**src/rtl/mult_unit_pkg.sv**
```systemverilog
// Shared definitions for the iterative shift-add multiplier: controller
// states, operand width and the MIPS func codes that reach this unit.
package mult_unit_pkg;

   localparam int WIDTH = 32;

   typedef enum logic [1:0] {
      IDLE = 2'd0,
      RUN  = 2'd1,
      DONE = 2'd2
   } mult_state_t;

   localparam logic [5:0] MULT  = 6'h18;
   localparam logic [5:0] MULTU = 6'h19;
   localparam logic [5:0] MFHI  = 6'h10;
   localparam logic [5:0] MFLO  = 6'h12;

endpackage

```
**src/rtl/mult_unit.sv**
```systemverilog
// Sequential 32x32 multiplier for mult/multu. It multiplies magnitudes with
// one shift-add step per clock. The sign is applied to the full 64-bit
// product when hi/lo are written. hi/lo change only when a multiply completes.
module mult_unit #(
   parameter int WIDTH = 32
) (
   input  logic             clk,
   input  logic             rst_n,
   input  logic             start_mult,
   input  logic             mult_sign,
   input  logic [WIDTH-1:0] a,
   input  logic [WIDTH-1:0] b,
   output logic [WIDTH-1:0] hi,
   output logic [WIDTH-1:0] lo,
   output logic             busy,
   output logic             done
);
   import mult_unit_pkg::*;

   // Absolute value for signed operands. -0x80000000 wraps back to 0x80000000,
   // which is the correct magnitude when the result is read as unsigned.
   function automatic logic [WIDTH-1:0] magnitude(input logic signed [WIDTH-1:0] v,
                                                  input logic use_sign);
      logic signed [WIDTH-1:0] neg;
      neg = -v;
      if (use_sign && v[WIDTH-1])
         return unsigned'(neg);
      else
         return unsigned'(v);
   endfunction

   // Two's-complement negation over all 64 bits, so the carry out of lo reaches hi.
   function automatic logic [2*WIDTH-1:0] apply_sign(input logic [2*WIDTH-1:0] p,
                                                     input logic neg);
      logic signed [2*WIDTH-1:0] ps;
      logic signed [2*WIDTH-1:0] pn;
      ps = signed'(p);
      pn = -ps;
      if (neg)
         return unsigned'(pn);
      else
         return p;
   endfunction

   mult_state_t        state;
   mult_state_t        state_nxt;
   logic [4:0]         count;
   logic [WIDTH-1:0]   acc;
   logic [WIDTH-1:0]   mplier;
   logic [WIDTH-1:0]   mcand;
   logic               res_neg;

   logic               accept;
   logic               last_step;
   logic [WIDTH:0]     sum;
   logic [WIDTH-1:0]   acc_nxt;
   logic [WIDTH-1:0]   mplier_nxt;
   logic [2*WIDTH-1:0] product;

   // A request is taken in IDLE or DONE. While RUN is active, a request is ignored.
   assign accept    = start_mult && (state != RUN);
   assign last_step = (state == RUN) && (count == 5'd31);
   assign busy      = (state == RUN);
   assign done      = (state == DONE);

   // One shift-add step. The 33-bit sum keeps the carry, which shifts into acc's MSB.
   always_comb begin
      sum        = {1'b0, acc} + (mplier[0] ? {1'b0, mcand} : '0);
      acc_nxt    = sum[WIDTH:1];
      mplier_nxt = {sum[0], mplier[WIDTH-1:1]};
      product    = apply_sign({acc_nxt, mplier_nxt}, res_neg);
   end

   // Controller state register.
   always_ff @(posedge clk or negedge rst_n) begin
      if (!rst_n)
         state <= IDLE;
      else
         state <= state_nxt;
   end

   // Next-state logic. DONE lasts one cycle and accepts a new request like IDLE.
   always_comb begin
      state_nxt = state;
      case (state)
         IDLE:    if (start_mult) state_nxt = RUN;
         RUN:     if (count == 5'd31) state_nxt = DONE;
         DONE:    state_nxt = start_mult ? RUN : IDLE;
         default: state_nxt = IDLE;
      endcase
   end

   // Accumulator, step counter and architectural hi/lo. hi/lo are written only on the last step.
   always_ff @(posedge clk or negedge rst_n) begin
      if (!rst_n) begin
         acc   <= '0;
         count <= '0;
         hi    <= '0;
         lo    <= '0;
      end else if (accept) begin
         acc   <= '0;
         count <= '0;
      end else if (state == RUN) begin
         acc   <= acc_nxt;
         count <= count + 5'd1;
         if (last_step) begin
            hi <= product[2*WIDTH-1:WIDTH];
            lo <= product[WIDTH-1:0];
         end
      end
   end

   // Operand registers. They are always loaded on accept before use, so they need no reset.
   always_ff @(posedge clk) begin
      if (accept) begin
         mcand   <= magnitude(signed'(a), mult_sign);
         mplier  <= magnitude(signed'(b), mult_sign);
         res_neg <= (a[WIDTH-1] ^ b[WIDTH-1]) & mult_sign;
      end else if (state == RUN) begin
         mplier  <= mplier_nxt;
      end
   end

endmodule

```
**config.mk**
```make
export PLATFORM = asap7
export DESIGN_NAME = mult_unit
export DESIGN_NICKNAME = d
export VERILOG_FILES = /design/src/rtl/mult_unit_pkg.sv /design/src/rtl/mult_unit.sv
export SDC_FILE = /design/constraint.sdc
export NUM_CORES = 1
export LEC_CHECK = 0
export BUFFER_PORTS_ARGS = -buffer_cell BUFx2_ASAP7_75t_R
export CORE_UTILIZATION = 25
export CORNER = TC
export DETAILED_ROUTE_END_ITERATION = 10
export HOLD_SLACK_MARGIN = 6.0
export SLEW_MARGIN = 20
export SYNTH_ARGS = -nofsm -noshare
export SYNTH_HDL_FRONTEND = slang
export SYNTH_SLANG_ARGS = --single-unit
export TNS_END_PERCENT = 50
```
**constraint.sdc**
```tcl
# times in ps, capacitances in fF
create_clock -name clk -period 850 [get_ports clk]
set_clock_uncertainty 20 [all_clocks]
set_input_delay 85 -clock clk [delete_from_list [all_inputs] [get_ports clk]]
set_output_delay 85 -clock clk [all_outputs]
set_load 0.5 [all_outputs]
```
==> results of run 1 <==
==> registers in the layout, summed over array words and instances, names as in the netlist <==
register / cells
state: 2
mcand: 32
hi: 32
mplier: 32
count: 5
lo: 32
res_neg: 1
acc: 32
==> metrics by stage <==
stage                     utilization, %  total power, µW
after floorplan                        -             1999
after global routing               28.13             2585
after global placement             26.91             2197
final                              28.13             2494
after CTS                          27.94             2486
after detailed placement           26.91             2215
==> worst max-delay path, cell delays in order, from the launching register on <==
cell and delay, ps:
DFFHQNx3 103, BUFx6f 51, BUFx24 61, OA21x2 41, OR4x1 59, OR5x1 47, AO21x1 23, OA211x2 39
XOR2x2 37, AND5x1 41, AND5x1 57, AND5x1 48, AOI211x1 12
==> logic make-up (layout without fill, tap and decap cells) <==
| kind of cell | after synthesis | after routing |
|---|---|---|
| AO/OA/AOI/OAI | 440 | 440 |
| XOR/XNOR | 168 | 168 |
| adder cells (fa/ha/maj) | 26 | 26 |
| buffers and inverters | 274 | 332 |
| flip-flops | 168 | 168 |
| other | 1 | 103 |
| AND/OR/NAND/NOR | 560 | 560 |
==> power by group through the flow <==
stage	clock network [µW]	logic, µW	registers (µW)
2_1_floorplan	0	1510	492
3_3_place_gp	0	1570	629
3_5_place_dp	0	1580	632
4_1_cts	274	1580	627
5_1_grt	282	1660	642
6_report	270	1590	631
==> final timing paths <==
| kind | from | to | slack, ps | cells after the start |
|---|---|---|---|---|
| max | mplier[0] | hi[30] | 148 | 12 |
| min | a[0] | mcand[0] | 17 | 2 |
| max reg2reg | mplier[0] | hi[30] | 148 | 12 |
| min reg2reg | hi[13] | hi[13] | 38 | 1 |
| max in group asynchronous | rst_n | hi[14] | 696 | 3 |
| min in group asynchronous | rst_n | acc[11] | 24 | 3 |
==> layout by cell type (no fill, tap or decap), types with 77 or more instances in the layout <==
master and n:
AO21x1 126, BUFx2 137, AND2x2 77, OR3x1 86, INVx1 147, OA21x2 107, NAND2x1 83, XNOR2x2 124
TIEHIx1 103, DFFASRHQNx1 103
==> routing by layer <==
| metal | GRT usage [%] | wire length (µm) | up-vias | share of wire, % |
|---|---|---|---|---|
| M3 | 11.26 | 2257 | 889 | 43 |
| M5 | 1.674 | 145 | 2 | 2.8 |
| M4 | 2.734 | 550 | 113 | 11 |
| M7 | 0 | 0 | - | 0 |
| M2 | 16.18 | 2246 | 8828 | 43 |
| M6 | 0 | 0 | 0 | 0 |
| M1 | - | - | 5916 | - |
==> timing repair <==
| item | in CTS | in global routing |
|---|---|---|
| endpoints found under the hold margin | 1 | 17 |
| resized for setup | 0 | 0 |
| hold buffers | 1 | 4 |
==> area by class of cell <==
class	count	area share [%]
Clock buffer	19	2.467
Clock inverter	13	1.158
Inverter	148	2.800
Multi-Input combinational cell	1194	57.93
Sequential cell	168	25.05
Tap cell	266	3.348
Tie cell	103	1.944
Timing Repair Buffer	152	5.305
==> results.py, run 1 <==
metrics = {
    "run_status": {
        "status": "completed",
    },
    "finish": {
        "area.growth.synth_to_final_pct": 11.39,
        "design_area_um2": 231.7,
        "ff_latch_area_um2": 58.04,
        "fill_cells": 3721,
        "multi_input_area_um2": 134.2,
        "drive_gt1_share_pct": 39.01,
        "fin_nets": 1853,
        "fin_cells": 2063,
        "antenna_cells": 0,
    },
    "yosys": {
        "postSynthAreaPerCell_um2": 0.1271,
        "ys_types": 43,
        "synth_comb_area_leader": "simple AND/OR/NAND/NOR gates",
        "synth_xor_xnor_area_share_pct": 12.97,
        "synthTopCellsByCount": "INVx1, AO21x1, XNOR2x2",
        "synthCells": 1637,
        "netlist.top_cell.by_area": "DFFASRHQNx1",
        "synthArstFlopShare_pct": 61.31,
        "ys.flop_type": "DFFASRHQNx1",
        "yosys_warnings": 1,
        "synth_top_area_share_pct": 18.77,
        "synth_fa_ha_area_share_pct": 1.675,
        "ys_seq_elements": 168,
        "yosys.area_share.simple_pct": 25.57,
        "synth-seq-area-share_pct": 27.88,
        "ys_top_cells_by_area": "DFFASRHQNx1, XNOR2x2, DFFHQNx1",
        "yosysMostFrequentCell": "INVx1",
        "synth_compound_area_share_pct": 24.30,
        "syn_area_um2": 208.0,
    },
    "power": {
        "p_int_uw": 1416,
        "p_per_area_nw_per_um2": 10760,
        "power_frac_comb_pct": 63.9,
        "power.switching_uw": 1078,
        "switching_share_pct": 43.23,
        "clkPwrFrac_pct": 10.8,
        "ir_drop_mv": 3.333,
        "leakagePower_uw": 0.1703,
        "pwr-share-seq_pct": 25.3,
    },
    "floorplanning": {
        "die_width_um": 30.84,
        "start_util_pct": 25.25,
        "num_rows": 106,
        "die_y_um": 30.84,
        "die-area_um2": 951.4,
        "ios": 134,
        "core_um2": 823.7,
    },
    "placement": {
        "io_buffers": 133,
        "dpl_cell_area_um2": 221.7,
        "hpwl_mm": 4.053,
        "place_inst": 2022,
        "place.gp.congestion": 0.5835,
        "dpl_worst_slack_ps": 184.2,
    },
    "cts": {
        "clkTransAtPathRegs_ps": 14,
        "cts_max_level": 4,
        "cts-root-buf": "BUFx8",
        "clk_latency_ps": 88,
        "cts_buffers": 17,
        "cts_tree": "built",
        "clock_sinks": 168,
        "cts_setup_buffers": 0,
        "clk_path_buf_depth": 2,
    },
    "sta": {
        "layout_setup_ws_ps": 147.7,
        "tns_ps": 0,
        "slew_violations": 0,
        "hold_violations": 0,
        "fin_crit_sh_pct": 82.62,
        "setup_viol": 0,
        "period_needed_ps": 702.3,
        "slew_headroom_pct": 36.11,
        "whs_ps": 16.83,
        "max_clock_freq_ghz": 1.424,
        "rsz0062_at_grt": "false",
        "max_slew.worst_pin.slew_ps": 204.4,
    },
    "hold_path": {
        "hold_path.class": "in -> reg",
    },
    "worst_setup_path": {
        "critPathMaxFanout": 67,
        "endpoint_kind": "register",
        "critical_path_class": "reg -> reg",
        "worstSetupStartpointType": "register",
        "required_ps": 903,
        "arrival_ps": 756,
    },
    "detailed_routing": {
        "wl_per_cell_um": 2.521,
        "drtAntennaViolNets": 0,
        "dr.pass1.iters": 4,
        "route.detailed.drc": 0,
        "drt_wl_total_mm": 5.200,
        "via_per_inst": 7.634,
        "via_count": 15750,
        "first_iter_violations": 466,
    },
    "global_routing": {
        "track_usage_pct": 6.463,
        "grt_overflow": 0,
        "grt_pass1_wl_mm": 7.816,
        "grt_pass1_vias": 13750,
        "grt_max_degree": 130,
    },
    "job": {
        "max_cap_violations": 0,
    },
}
No activity file was read; power rests on OpenSTA's default activity.
==> run 2: changes to the inputs <==
Clock period 850 ps to 573 ps, I/O delays scaled along.
==> results.py, run 2 (synthesis results as in run 1) <==
metrics = {
    "run_status": {
        "status": "finished with violations",
        "violations": "negative setup slack",
    },
    "worst_setup_path": {
        "required_ps": 624,
        "arrival_ps": 637,
        "worstSetupStartpointType": "register",
        "endpoint_kind": "register",
        "critical_path_class": "reg -> reg",
        "critPathMaxFanout": 4,
    },
    "finish": {
        "fill_cells": 3814,
        "final_cell_mix": "BUFx2, INVx1, AO21x1",
        "final_util_pct": 30.08,
        "multi_input_area_um2": 136.1,
        "final_common_cell": "BUFx2",
        "area.growth.synth_to_final_pct": 19.12,
        "drive_gt1_share_pct": 45.12,
        "ff_latch_area_um2": 58.04,
        "fin_nets": 2022,
        "fin_cells": 2232,
        "antenna_cells": 0,
    },
    "global_routing": {
        "grt_pass1_wl_mm": 8.233,
        "busiest_layer": "M2",
        "grt_pass1_vias": 14750,
        "grt_overflow": 0,
        "grt_use_m2_pct": 17.13,
        "track_usage_pct": 6.834,
        "grt_max_degree": 81,
        "grt_use_m3_pct": 12.64,
        "grt.m4_usage_pct": 1.553,
    },
    "power": {
        "p_total_uw": 4146,
        "ir_drop_mv": 5.126,
        "p_per_area_nw_per_um2": 16730,
        "leakagePower_uw": 0.1916,
    },
    "cts": {
        "cts-root-buf": "BUFx8",
        "clk_path_buf_depth": 2,
        "cts_max_level": 4,
        "clock_sinks": 168,
        "clk_latency_ps": 86,
        "cts_tree": "built",
        "clkTransAtPathRegs_ps": 15,
        "cts_buffers": 17,
    },
    "placement": {
        "dpl_worst_slack_ps": -4.886,
        "place.gp.congestion": 0.6052,
        "place_inst": 2134,
        "hpwl_mm": 4.356,
        "io_buffers": 133,
    },
    "detailed_routing": {
        "via_per_inst": 7.409,
        "drt_wl_total_mm": 5.506,
        "dr.pass1.iters": 4,
        "wl_per_cell_um": 2.467,
        "via_count": 16540,
        "route.detailed.drc": 0,
        "drtAntennaViolNets": 0,
        "first_iter_violations": 409,
    },
    "floorplanning": {
        "core_um2": 823.7,
        "die_y_um": 30.84,
        "ios": 134,
        "die-area_um2": 951.4,
        "start_util_pct": 25.25,
        "die_width_um": 30.84,
        "num_rows": 106,
    },
    "sta": {
        "setup_viol": 9,
        "slew_violations": 0,
        "max_clock_freq_ghz": 1.704,
        "fin_crit_sh_pct": 102.4,
        "max_slew.worst_pin.slew_ps": 216.0,
        "rsz0062_at_grt": "true",
        "period_needed_ps": 586.8,
        "hold_violations": 0,
        "slew_headroom_pct": 32.50,
        "tns_ps": -62.53,
        "layout_setup_ws_ps": -13.83,
    },
    "job": {
        "max_cap_violations": 0,
    },
    "hold_path": {
        "hold_path.class": "in -> reg",
    },
}
-- run 2: repair_timing --
action                                 in CTS  in global routing
hold buffers                               53                  1
endpoints found under the hold margin      96                  1
resized for setup                           4                 12
setup endpoints to repair                   5                 19
setup buffers                               4                  6
pin swaps                                   5                 29
cloned                                      0                  2
-- run 2: worst max-delay path, cell delays in order (launching register included) --
cell	delay, ps
DFFHQNx3	71
BUFx6f	25
BUFx6f	17
NOR2x2	10
FAx1	31
OA21x2	32
OR3x1	31
AO33x2	48
AO221x1	40
AO21x1	27
OA211x2	41
XOR2x2	38
AND5x2	42
AND5x2	40
AND5x1	44
AOI211x1	12
-- run 2: per-layer routing --
layer	vias up	wire, µm	share of wire, %
M1	6254	-	-
M2	9240	2380	43
M3	917	2495	45
M4	127	443	8.0
M5	0	187	3.4
M6	0	0	0
M7	-	0	0
-- run 2: area by class of cell --
class | count | share of cell area [%]
Tie cell | 103 | 1.818
Sequential cell | 168 | 23.43
Clock inverter | 9 | 0.5590
Multi-Input combinational cell | 1194 | 54.92
Tap cell | 266 | 3.131
Timing Repair Buffer | 321 | 10.82
Clock buffer | 23 | 2.701
Inverter | 148 | 2.624
-- run 2: report_power, final --
group / internal (µW) / leakage (µW) / switching, µW
combinational: 1550 / 0.148 / 1320
clock: 258 / 0.0117 / 163
sequential: 619 / 0.0319 / 235
-- run 2: worst paths after layout --
kind / startpoint / to / slack, ps / depth (start not counted)
min in group asynchronous: rst_n / lo[25] / 18 / 4
min: b[27] / mplier[27] / 10 / 4
min reg2reg: hi[13] / hi[13] / 37 / 1
max: mplier[0] / hi[30] / -14 / 15
max in group asynchronous: rst_n / acc[2] / 390 / 5
max reg2reg: mplier[0] / hi[30] / -14 / 15
-- run 2: through the flow --
stage | cell area, µm² | hold WS (ps)
final | 247.8 | 9.913
after global routing | 247.8 | 6.348
after CTS | 246.1 | 6.125
after detailed placement | 233.5 | 37.45
after global placement | 233.5 | 37.63
after floorplan | 214.9 | 16.14
==> run 3: changes to the inputs <==
--- a/config.mk
+++ b/config.mk
@@ -12,2 +12,3 @@
 export HOLD_SLACK_MARGIN = 6.0
+export PLACE_DENSITY = 0.51
 export SLEW_MARGIN = 20
--- a/constraint.sdc
+++ b/constraint.sdc
@@ -5,2 +5,2 @@
 set_output_delay 57.3 -clock clk [all_outputs]
-set_load 0.5 [all_outputs]
+set_load 5 [all_outputs]
==> results.py, run 3 (synthesis results as in run 1) <==
metrics = {
    "sta": {
        "max_slew.worst_pin.slew_ps": 236.3,
        "rsz0062_at_grt": "true",
        "hold_violations": 0,
        "period_needed_ps": 603.0,
        "slew_headroom_pct": 26.15,
        "layout_setup_ws_ps": -30.05,
        "fin_crit_sh_pct": 105.2,
        "setup_viol": 16,
        "max_clock_freq_ghz": 1.658,
        "slew_violations": 0,
        "tns_ps": -233.9,
    },
    "detailed_routing": {
        "dr_wl_m4_um": 347,
        "first_iter_violations": 424,
        "drt_wl_total_mm": 5.599,
        "dr.pass1.iters": 5,
        "wl_per_cell_um": 2.500,
        "drtAntennaViolNets": 0,
        "route.detailed.drc": 0,
        "via_count": 16400,
        "wl_m2_mm": 2.638,
        "wl_m3_mm": 2.477,
        "via_per_inst": 7.323,
    },
    "placement": {
        "dpl_worst_slack_ps": -10.28,
        "place.gp.congestion": 0.5959,
        "io_buffers": 133,
        "hpwl_mm": 4.446,
        "place_inst": 2130,
    },
    "floorplanning": {
        "core_um2": 823.7,
        "start_util_pct": 25.25,
        "ios": 134,
        "die_width_um": 30.84,
        "die-area_um2": 951.4,
        "num_rows": 106,
        "die_y_um": 30.84,
    },
    "finish": {
        "fill_cells": 3931,
        "final_common_cell": "BUFx2",
        "antenna_cells": 0,
        "area.growth.synth_to_final_pct": 19.67,
        "fin_nets": 2030,
        "fin_cells": 2240,
        "drive_gt1_share_pct": 45.49,
        "final_util_pct": 30.22,
        "final_cell_mix": "BUFx2, INVx1, XNOR2x2",
    },
    "global_routing": {
        "track_usage_pct": 6.997,
        "grt_pass1_wl_mm": 8.359,
        "grt_overflow": 0,
        "grt_pass1_vias": 14480,
        "grt_max_degree": 81,
    },
    "cts": {
        "clkTransAtPathRegs_ps": 15,
        "clock_sinks": 168,
        "cts-root-buf": "BUFx8",
        "clk_latency_ps": 88,
        "clk_path_buf_depth": 2,
        "cts_buffers": 17,
        "cts_max_level": 4,
        "cts_tree": "built",
    },
    "run_status": {
        "status": "finished with violations",
        "violations": "negative setup slack",
    },
    "hold_path": {
        "hold_path.class": "in -> async",
    },
    "worst_setup_path": {
        "worstSetupStartpointType": "register",
        "endpoint_kind": "register",
        "critical_path_class": "reg -> reg",
        "crit_path_frequent_cell": "OA211x2",
        "worst-path-buf-inv": 2,
        "critPathMaxStageDelay_ps": 70,
        "cp_slowest_cell": "OR5x1",
        "crit_chain": "BUFx3 -> BUFx10 -> OR5x1 -> AO33x2 -> OR4x1 -> AO21x2 -> AO21x1 -> OA211x2 -> XNOR2x2 -> AND5x2 -> AO211x2 -> OA211x2",
        "required_ps": 614,
        "arrival_ps": 644,
        "cpLargestDelayFamily": "compound AO/OA/AOI/OAI gates",
        "critPathMaxFanout": 65,
    },
    "power": {
        "p_total_uw": 4243,
        "ir_drop_mv": 4.657,
        "p_per_area_nw_per_um2": 17050,
        "leakagePower_uw": 0.1926,
    },
    "job": {
        "max_cap_violations": 0,
    },
}
[run 3: per-layer routing]
layer / up-vias / share of wire [%] / global-route usage (%)
M7: - / 0 / 0
M6: 0 / 0 / 0
M5: 0 / 2.4 / 1.762
M4: 102 / 6.2 / 1.617
M3: 725 / 44 / 12.39
M2: 9307 / 47 / 18.56
M1: 6270 / - / -
[run 3: final cells by class]
class,count,area (µm²),share of cell area (%)
Multi-Input combinational cell,1194,136.0,54.65
Sequential cell,168,58.04,23.32
Timing Repair Buffer,329,26.81,10.77
Tap cell,266,7.757,3.116
Clock buffer,20,6.619,2.659
Inverter,148,6.503,2.612
Tie cell,103,4.505,1.810
Clock inverter,12,2.639,1.060
[run 3: path summary, 6_finish.rpt]
| path | endpoint | depth (start not counted) | slack [ps] | start |
|---|---|---|---|---|
| max in group asynchronous | acc[10] | 4 | 381 | rst_n |
| min in group clk | mplier[12] | 4 | 12 | b[12] |
| setup / recovery | hi[31] | 12 | -30 | mplier[0] |
| setup reg to reg | hi[31] | 12 | -30 | mplier[0] |
| hold reg to reg | hi[13] | 1 | 37 | hi[13] |
| hold / removal | acc[3] | 3 | 9 | rst_n |
[run 3: report_power, final]
group	internal, µW	switching, µW	leakage (µW)
Clock	265	177	0.0124
Combinational	1530	1430	0.148
Sequential	618	226	0.0319
[run 3: per-stage QoR]
stage	hold WS (ps)	instance area, µm²
6_report	8.571	248.9
5_1_grt	6.987	248.9
4_1_cts	6.198	247.5
3_5_place_dp	38.15	233.0
3_3_place_gp	37.66	233.0
2_1_floorplan	16.14	214.9
[run 3: timing repair]
| item | CTS | global route |
|---|---|---|
| endpoints found under the hold margin | 85 | 2 |
| setup endpoints to repair | 11 | 18 |
| setup buffers | 3 | 6 |
| pin swaps | 11 | 20 |
| cloned | 0 | 0 |
| resized for setup | 5 | 6 |
| hold buffers | 65 | 2 |
[run 3: tightest hold or removal path, delay by kind of cell]
kind                   cells  cell delay (ps)
buffers and inverters      3               90
